`src/rtl/ps2_host_tx_pkg.sv`:
```
`default_nettype none
// ============================================================================
// ps2_host_tx_pkg : shared state encodings, PS/2 command bytes, timing defaults
// Revision 1.0
// ============================================================================
package ps2_host_tx_pkg;

  localparam logic [2:0] ST_IDLE      = 3'd0;
  localparam logic [2:0] ST_INHIBIT   = 3'd1;
  localparam logic [2:0] ST_RTS       = 3'd2;
  localparam logic [2:0] ST_SHIFT     = 3'd3;
  localparam logic [2:0] ST_ACK       = 3'd4;
  localparam logic [2:0] ST_WAIT_IDLE = 3'd5;
  localparam logic [2:0] ST_FAIL      = 3'd6;

  localparam logic [7:0] CMD_SET_LED = 8'hED;
  localparam logic [7:0] CMD_RESET   = 8'hFF;
  localparam logic [7:0] CMD_ENABLE  = 8'hF4;
  localparam logic [7:0] RSP_ACK     = 8'hFA;

  localparam int DEF_CLK_FREQ_HZ = 50_000_000;
  localparam int DEF_INHIBIT_CYC = 6_000;
  localparam int DEF_RTS_TO_CYC  = 750_000;
  localparam int DEF_PKT_TO_CYC  = 100_000;

  function automatic logic odd_parity(input logic [7:0] d);
    return ~^d;
  endfunction

  function automatic int max3(input int a, input int b, input int c);
    int m;
    m = (a > b) ? a : b;
    return (m > c) ? m : c;
  endfunction

endpackage
`default_nettype wire

```
`src/rtl/ps2_line_sync.sv`:
```
`default_nettype none
// ============================================================================
// ps2_line_sync : 2-FF synchronizer for PS2_CLK/PS2_DAT with clock falling-edge pulse
// Revision 1.0
// ============================================================================
module ps2_line_sync (
  input  logic clk,
  input  logic rst_n,
  input  logic clk_pin_i,
  input  logic dat_pin_i,
  output logic clk_s_o,
  output logic dat_s_o,
  output logic clk_fall_o
);

  logic [1:0] clk_sync_q;
  logic [1:0] dat_sync_q;
  logic       clk_prev_q;

  // Idle bus level is high, so reset to 1 to avoid a false edge after reset.
  always_ff @(posedge clk or negedge rst_n) begin
    if (!rst_n) begin
      clk_sync_q <= 2'b11;
      dat_sync_q <= 2'b11;
      clk_prev_q <= 1'b1;
    end else begin
      clk_sync_q <= {clk_sync_q[0], clk_pin_i};
      dat_sync_q <= {dat_sync_q[0], dat_pin_i};
      clk_prev_q <= clk_sync_q[1];
    end
  end

  assign clk_s_o    = clk_sync_q[1];
  assign dat_s_o    = dat_sync_q[1];
  assign clk_fall_o = clk_prev_q & ~clk_sync_q[1];

endmodule
`default_nettype wire

```
`src/rtl/ps2_host_tx.sv`:
```
`default_nettype none
// ============================================================================
// ps2_host_tx : host-to-device PS/2 command transmitter (inhibit, RTS, shift, ACK)
// Revision 1.0
// ============================================================================
module ps2_host_tx
  import ps2_host_tx_pkg::*;
#(
  parameter int CLK_FREQ_HZ = DEF_CLK_FREQ_HZ,
  parameter int INHIBIT_CYC = DEF_INHIBIT_CYC,
  parameter int RTS_TO_CYC  = DEF_RTS_TO_CYC,
  parameter int PKT_TO_CYC  = DEF_PKT_TO_CYC
) (
  input  logic       clk,
  input  logic       rst_n,
  input  logic [7:0] tx_data,
  input  logic       tx_valid,
  output logic       tx_ready,
  input  logic       ps2_clk_in,
  input  logic       ps2_dat_in,
  output logic       ps2_clk_oe,
  output logic       ps2_dat_oe,
  output logic       busy,
  output logic       tx_done,
  output logic       tx_error
);

  // The inhibit hold is never allowed below 100 us at the given clock.
  localparam int INH_MIN = CLK_FREQ_HZ / 10_000;
  localparam int INH_CYC = (INHIBIT_CYC > INH_MIN) ? INHIBIT_CYC : INH_MIN;
  localparam int CNT_W   = $clog2(max3(INH_CYC, RTS_TO_CYC, PKT_TO_CYC) + 1);

  localparam logic [CNT_W-1:0] INH_LOAD = CNT_W'(INH_CYC - 1);
  localparam logic [CNT_W-1:0] RTS_LOAD = CNT_W'(RTS_TO_CYC - 1);
  localparam logic [CNT_W-1:0] PKT_LOAD = CNT_W'(PKT_TO_CYC - 1);

  logic             clk_s, dat_s, clk_fall;
  logic [2:0]       state_q, state_d;
  logic [CNT_W-1:0] cnt_q, cnt_d;
  logic [9:0]       shift_q, shift_d;
  logic [3:0]       edge_q, edge_d;
  logic             clk_oe_q, clk_oe_d;
  logic             dat_oe_q, dat_oe_d;
  logic             done_q, done_d;
  logic             err_q, err_d;

  ps2_line_sync u_sync (
    .clk        (clk),
    .rst_n      (rst_n),
    .clk_pin_i  (ps2_clk_in),
    .dat_pin_i  (ps2_dat_in),
    .clk_s_o    (clk_s),
    .dat_s_o    (dat_s),
    .clk_fall_o (clk_fall)
  );

  always_comb begin
    state_d  = state_q;
    cnt_d    = (cnt_q != '0) ? cnt_q - 1'b1 : cnt_q;
    shift_d  = shift_q;
    edge_d   = edge_q;
    clk_oe_d = clk_oe_q;
    dat_oe_d = dat_oe_q;
    done_d   = 1'b0;
    err_d    = 1'b0;
    case (state_q)
      ST_IDLE: begin
        clk_oe_d = 1'b0;
        dat_oe_d = 1'b0;
        if (tx_valid) begin
          shift_d  = {1'b1, odd_parity(tx_data), tx_data};
          cnt_d    = INH_LOAD;
          edge_d   = 4'd0;
          clk_oe_d = 1'b1;
          state_d  = ST_INHIBIT;
        end
      end
      ST_INHIBIT: begin
        if (cnt_q == '0) begin
          clk_oe_d = 1'b0;
          dat_oe_d = 1'b1;
          cnt_d    = RTS_LOAD;
          state_d  = ST_RTS;
        end
      end
      ST_RTS: begin
        if (clk_fall) begin
          dat_oe_d = ~shift_q[0];
          shift_d  = {1'b0, shift_q[9:1]};
          edge_d   = 4'd1;
          cnt_d    = PKT_LOAD;
          state_d  = ST_SHIFT;
        end else if (cnt_q == '0) begin
          state_d = ST_FAIL;
        end
      end
      ST_SHIFT: begin
        if (clk_fall) begin
          dat_oe_d = ~shift_q[0];
          shift_d  = {1'b0, shift_q[9:1]};
          edge_d   = edge_q + 4'd1;
          // Edge 10 puts the stop bit out; the next edge is the device ACK.
          if (edge_q == 4'd9) state_d = ST_ACK;
        end else if (cnt_q == '0) begin
          state_d = ST_FAIL;
        end
      end
      ST_ACK: begin
        if (clk_fall) state_d = dat_s ? ST_FAIL : ST_WAIT_IDLE;
        else if (cnt_q == '0) state_d = ST_FAIL;
      end
      ST_WAIT_IDLE: begin
        if (clk_s && dat_s) begin
          done_d  = 1'b1;
          state_d = ST_IDLE;
        end else if (cnt_q == '0) begin
          state_d = ST_FAIL;
        end
      end
      ST_FAIL: begin
        err_d   = 1'b1;
        state_d = ST_IDLE;
      end
      default: state_d = ST_IDLE;
    endcase
    if (state_d == ST_FAIL) begin
      clk_oe_d = 1'b0;
      dat_oe_d = 1'b0;
    end
  end

  always_ff @(posedge clk or negedge rst_n) begin
    if (!rst_n) begin
      state_q  <= ST_IDLE;
      cnt_q    <= '0;
      shift_q  <= '0;
      edge_q   <= '0;
      clk_oe_q <= 1'b0;
      dat_oe_q <= 1'b0;
      done_q   <= 1'b0;
      err_q    <= 1'b0;
    end else begin
      state_q  <= state_d;
      cnt_q    <= cnt_d;
      shift_q  <= shift_d;
      edge_q   <= edge_d;
      clk_oe_q <= clk_oe_d;
      dat_oe_q <= dat_oe_d;
      done_q   <= done_d;
      err_q    <= err_d;
    end
  end

  assign tx_ready   = (state_q == ST_IDLE);
  assign busy       = ~tx_ready;
  assign ps2_clk_oe = clk_oe_q;
  assign ps2_dat_oe = dat_oe_q;
  assign tx_done    = done_q;
  assign tx_error   = err_q;

endmodule
`default_nettype wire

```
`config.mk`:
```
export PLATFORM = ihp-sg13g2
export DESIGN_NAME = ps2_host_tx
export DESIGN_NICKNAME = d
export VERILOG_FILES = /design/src/rtl/ps2_host_tx_pkg.sv /design/src/rtl/ps2_line_sync.sv /design/src/rtl/ps2_host_tx.sv
export SDC_FILE = /design/constraint.sdc
export NUM_CORES = 1
export LEC_CHECK = 0
export BUFFER_PORTS_ARGS = -buffer_cell sg13g2_buf_2
export CORE_MARGIN = 20
export CORE_UTILIZATION = 60
export CTS_BUF_LIST = sg13g2_buf_4 sg13g2_buf_8
export DETAILED_ROUTE_END_ITERATION = 7
export PLACE_DENSITY = 0.82
export SLEW_MARGIN = 20
export SYNTH_ARGS = -nofsm -noshare
export SYNTH_HDL_FRONTEND = slang
export SYNTH_HIERARCHICAL = 1
export SYNTH_SLANG_ARGS = --single-unit
```
`constraint.sdc`:
```
create_clock -name clk -period 1.7 [get_ports clk]
set_input_delay 0.255 -clock clk [delete_from_list [all_inputs] [get_ports clk]]
set_output_delay 0.255 -clock clk [all_outputs]
set_load 0.005 [all_outputs]
```
==> results.tsv, run 1 <==
metric	value	unit
synthesized area	0.00448	sq mm
synth unique cells	30	
leakage power	165	nW
largest net degree at the start of global routing	9	
critical path arrival	1.22	ns
register area	0.00225	sq mm
area taken by multi-input logic gates	0.00207	sq mm
cell count after synthesis	277	
clock sink count	46	
setup TNS	0	ns
dpl hpwl	5490	microns
Finished Layout Cells	321	
syn_nets	290	
number of synthesized register bits	46	
top sig layer	Metal4	
synthesis warning total	4	
post-cts resize count	0	
setup bufs post-CTS	0	
VDD IR max	3.16	mV
Nets	334	
run status	completed	
CTS clk-pin slew, worst paths	0.04	ns
Die Area	0.0160	sq mm
maximum root-to-sink buffer count	2	
initial antenna violation count	0	
clk_skew	0.00609	ns
site row count	22	
drt pass-1 iters	4	
Reg2Reg Depth	6	
Metal3 wire len	3170	microns
die height	126	microns
Top Ports	19	
Critical Path Source Type	flop	
Vias/cell	6.42	
Crit path largest cell delay	0.24	ns
Cell Pwr Density	386	mW/mm^2
top fanout value on the critical path	8	
RePlAce Congestion	0.512	
Metal4 wire len	194	microns
fin. max-slew vios	0	
GRT overflow	0	
syn_area_per_cell	16.2	sq um
Die X	126	microns
TritonCTS Buffers	9	
Setup CP Type	reg -> out	
most common cell after layout, fill and taps aside	dfrbpq_1	
Slew @ Worst Pin	0.259	ns
final wirelength	7030	microns
critical path endpoint category	output pin	
Synth-to-Final Area Change	9.11	%
fill cell count	342	
pins over their fanout limit	0	
Period minus WS final	1.47	ns
vias in the first global route	2128	
global-route wire length before repair	11800	microns
dpl cells	310	
DRC violations left	0	
Inserted Diodes	0	
CTS tree	built	
Final Hold Vio Count	0	
post-synthesis sequential area ratio	50.3	%
Slew HR	89.7	%
Final period util	86.6	%
share of cells above drive strength 1	11.5	%
unrepaired setup endpoints after global routing	no	
initial core utilization	62.7	%
wl on Metal2	3660	microns
I/O Buffers	18	
WL/cell	21.9	microns
iteration-0 DRC count of the detailed router	91	
CTS H-tree depth	3	
Critical-path top delay cell	dfrbpq_1	
total track usage	6.42	%
Root Driver	buf_4	
Core Area	0.00715	sq mm
Setup-failing EPs final	0	
via count	2061	
hold buffers post-CTS	0	
Critical Path, Cell by Cell	buf_2, nor3_2, buf_1, buf_1, buf_2	
worst-skew pair later-pin latency	0.23	ns
hold path depth	2	
Final Power	1.89	mW
tap cells	0	
Final ANT Viol Nets	0	
Peak Freq	0.679	GHz
most frequent cells in the layout	46 x dfrbpq_1, 32 x o21ai_1, 32 x a21oi_1	
max-cap viol count	0	
CP Data Required Time	1.44	ns
worst hold path class	in -> reg	
-- worst max-delay path: cells and delay by family, from the launching register on --
| kind | cells | cell delay, ns |
|---|---|---|
| flops | 1 | 0.24 |
| simple gates | 1 | 0.24 |
| buf+inv | 4 | 0.51 |
-- logic make-up (layout without fill, tap and decap cells) --
group                  count (synthesis)  in the layout  share of synthesized area (%)
buffers and inverters                 23             67                           3.40
AO/OA/AOI/OAI                         77             77                           16.6
multiplexers                           1              1                          0.405
XOR/XNOR                              18             18                           5.83
AND/OR/NAND/NOR                      112            112                           23.5
flip-flops                            46             46                           50.3
-- cell usage after synthesis (all sizes together) --
master | instances | area share (%)
or4 | 3 | 0.97
nand3 | 6 | 1.2
a221oi | 3 | 0.97
nor4 | 5 | 1.7
or3 | 5 | 1.4
a22oi | 5 | 1.2
nor2b | 12 | 2.7
mux2 | 1 | 0.41
nand2 | 19 | 3.1
nand2b | 9 | 1.9
xnor2 | 12 | 3.9
inv | 13 | 1.6
o21ai | 32 | 6.5
or2 | 3 | 0.61
a21o | 5 | 1.4
buf | 10 | 1.8
nand3b | 3 | 0.85
nor2 | 22 | 3.6
nor3 | 13 | 3.0
and2 | 11 | 2.2
xor2 | 6 | 1.9
a21oi | 32 | 6.5
dfrbpq | 46 | 50
and3 | 1 | 0.28
-- registers in the layout, indices dropped and copies added, names as in the netlist, 2 cells and up --
signal	count
cnt_q	20
edge_q	4
shift_q	10
state_q	3
u_sync/clk_sync_q	2
u_sync/dat_sync_q	2
-- cell type report --
type                       count  share of cell area [%]
clock buffer                   9                    2.67
clock inverter                 2                   0.223
inverter                      13                    1.45
multi-input combinational    208                    42.4
sequential                    46                    46.1
timing repair buffer          43                    7.13
-- path summary, 6_finish.rpt --
kind,slack [ns],end,start
max,0.23,tx_ready,state_q[1]
min,0.13,u_sync/dat_sync_q[0],ps2_dat_in
max reg2reg,0.32,cnt_q[16],cnt_q[0]
min reg2reg,0.20,u_sync/clk_sync_q[1],u_sync/clk_sync_q[0]
max in group asynchronous,0.98,cnt_q[18],rst_n
min in group asynchronous,0.21,u_sync/dat_sync_q[0],rst_n
-- through the flow --
step	worst slack (ns)	area [sq um]	hold WS, ns	utilization (%)
CTS	0.199	4890	0.117	68.4
global route	0.110	4890	0.108	68.4
detailed placement	0.373	4750	0.188	66.4
global placement	0.430	4750	0.184	66.4
floorplan	0.575	4480	0.184	-
finish	0.228	4890	0.132	68.4
-- metal layers --
metal / GRT usage, % / up-vias
Metal1: - / 1081
Metal5: 0 / -
Metal4: 0 / 0
Metal2: 15.7 / 931
Metal3: 10.6 / 49
-- report_power, final --
group	internal (mW)	total (mW)	switching [mW]
combinational	0.0230	0.0550	0.0320
clock	0.198	0.421	0.223
sequential	1.41	1.41	0.00137
No activity file was read; power rests on OpenSTA's default activity.
==> inputs of run 2 (changes only) <==
--- a/config.mk
+++ b/config.mk
@@ -11,8 +11,8 @@
 export CTS_BUF_LIST = sg13g2_buf_4 sg13g2_buf_8
 export DETAILED_ROUTE_END_ITERATION = 7
 export PLACE_DENSITY = 0.82
+export SKIP_LAST_GASP = 1
 export SLEW_MARGIN = 20
 export SYNTH_ARGS = -nofsm -noshare
 export SYNTH_HDL_FRONTEND = slang
-export SYNTH_HIERARCHICAL = 1
 export SYNTH_SLANG_ARGS = --single-unit
==> run 2 against run 1 <==
Global-route usage up 0.057 points. Critical path depth down 1. Combinational power down 3.8%. Critical path type unchanged. Highest routed layer unchanged.
==> results.tsv, run 2 <==
metric	value	unit
Critical Path Source Type	flop	
Root Driver	buf_4	
fin. max-slew vios	0	
share of cells above drive strength 1	11.3	%
site row count	21	
Period minus WS final	1.48	ns
setup bufs post-CTS	0	
initial core utilization	65.0	%
post-synthesis sequential area ratio	51.1	%
total track usage	6.48	%
Synth area leaders	dfrbpq_1 51%, o21ai_1 7.4%, a21oi_1 5.6%, xnor2_1 3.9%, nor2_1 3.8%	
cell count after synthesis	269	
unrepaired setup endpoints after global routing	no	
Setup-failing EPs final	0	
most frequent cell after synthesis	dfrbpq_1	
largest registers	cnt_q (20), shift_q (10), edge_q (4)	
Cell Pwr Density	395	mW/mm^2
post-cts resize count	0	
top cells by count, synth	46 x dfrbpq_1, 36 x o21ai_1, 27 x a21oi_1	
Synth-to-Final Area Change	8.56	%
top fanout value on the critical path	8	
register area	0.00225	sq mm
Die X	126	microns
iteration-0 DRC count of the detailed router	160	
Simple-Gate Fraction of Synth Area	23.1	%
max reg flops	20	
largest net degree at the start of global routing	9	
Final Hold Vio Count	0	
CTS H-tree depth	3	
area leader, netlist	dfrbpq_1	
clk_skew	0.00323	ns
final wirelength	6950	microns
setup TNS	0	ns
max-cap viol count	0	
syn_nets	282	
Top Ports	19	
Vias/cell	6.27	
GRT overflow	0	
CP Data Required Time	1.44	ns
Synth top area share	51.1	%
Inserted Diodes	0	
CTS clk-pin slew, worst paths	0.04	ns
Final period util	87.0	%
fill cell count	313	
Compound-Gate Fraction of Synth Area	15.7	%
most common cell after layout, fill and taps aside	dfrbpq_1	
number of synthesized register bits	46	
worst hold path class	in -> reg	
worst-skew pair later-pin latency	0.23	ns
hold buffers post-CTS	0	
VDD IR max	2.85	mV
run status	completed	
leakage power	152	nW
initial antenna violation count	0	
RePlAce Congestion	0.473	
synth unique cells	30	
CTS tree	built	
via count	1943	
top_reg_cell synth	dfrbpq_1	
Nets	323	
critical path arrival	1.22	ns
I/O Buffers	18	
Top reg by flops	cnt_q	
maximum root-to-sink buffer count	2	
vias in the first global route	2045	
largest family of logic cells by synthesized area	simple AND/OR/NAND/NOR gates	
Final ANT Viol Nets	0	
drt pass-1 iters	4	
die height	126	microns
TritonCTS Buffers	9	
synthesized area	0.00441	sq mm
DRC violations left	0	
post-synthesis mux area share	1.23	%
area taken by multi-input logic gates	0.00200	sq mm
WL/cell	22.4	microns
critical path endpoint category	output pin	
Die Area	0.0158	sq mm
Setup CP Type	reg -> out	
Peak Freq	0.676	GHz
xor-xnor portion of the synthesized cell area	5.27	%
Core Area	0.00678	sq mm
dpl hpwl	5400	microns
pins over their fanout limit	0	
syn_area_per_cell	16.4	sq um
global-route wire length before repair	11700	microns
tap cells	0	
fin util	70.6	%
synthesis warning total	1	
clock sink count	46	
Slew @ Worst Pin	0.344	ns
Slew HR	86.3	%
most frequent cells in the layout	46 x dfrbpq_1, 36 x o21ai_1, 27 x a21oi_1	
-- run 2: cell types whose count changed in the layout (fill, tap and decap cells not counted), sizes merged, moves of 3 or more --
| cell | previous run | this run |
|---|---|---|
| a21oi | 32 | 27 |
| and2 | 11 | 16 |
| buf | 52 | 49 |
| nand2b | 9 | 4 |
| nand3 | 6 | 11 |
| nor2b | 12 | 6 |
| o21ai | 32 | 36 |
| or2 | 3 | 0 |
| or4 | 3 | 7 |
-- run 2: final cells by class --
class,instances,area share [%]
clock buffer,9,2.73
clock inverter,2,0.227
inverter,13,1.48
multi-input combinational,200,41.7
sequential,46,47.1
timing repair buffer,40,6.78
-- run 2: worst max-delay path: stages (launching register included) --
cell      delay, ns
dfrbpq_1       0.24
nor3_1         0.29
buf_1          0.20
buf_1          0.16
buf_2          0.11
-- run 2: power breakdown --
part           total, mW  internal, mW  switching [mW]
Combinational     0.0529        0.0216          0.0313
Sequential          1.42          1.41         0.00188
Clock              0.420         0.198           0.222
Total               1.89          1.63           0.256
-- run 2: cell families after synthesis --
| kind of cell | Yosys count |
|---|---|
| AND/OR/NAND/NOR | 108 |
| AO/OA/AOI/OAI | 73 |
| flip-flops | 46 |
| buffers and inverters | 23 |
| XOR/XNOR | 16 |
| multiplexers | 3 |
-- run 2: layer usage --
layer	wire length, microns	up-vias	GRT usage, %
Metal4	175	0	0.0597
Metal1	-	1052	-
Metal2	3640	859	16.2
Metal5	0	-	0
Metal3	3140	32	10.4
-- run 2: worst paths after layout --
check / slack, ns / from / to / depth (start not counted)
max in group asynchronous: 0.95 / rst_n / shift_q[3] / 3
min in group asynchronous: 0.25 / rst_n / cnt_q[18] / 1
worst min-delay path: 0.13 / ps2_clk_in / u_sync.clk_sync_q[0] / 2
worst max register to register: 0.30 / cnt_q[0] / cnt_q[19] / 5
worst max-delay path: 0.22 / state_q[1] / tx_ready / 4
worst min register to register: 0.20 / u_sync.clk_sync_q[0] / u_sync.clk_sync_q[1] / 0
-- run 2: metrics by stage --
stage | std cells | instance area [sq um] | hold WS (ns) | power, mW | worst slack (ns)
6_report | 310 | 4790 | 0.130 | 1.89 | 0.220
5_1_grt | 310 | 4790 | 0.102 | 1.94 | 0.129
4_1_cts | 310 | 4790 | 0.119 | 1.90 | 0.233
3_5_place_dp | 299 | 4650 | 0.190 | 1.49 | 0.329
3_3_place_gp | 299 | 4650 | 0.186 | 1.48 | 0.371
2_1_floorplan | 269 | 4410 | 0.184 | 1.45 | 0.553
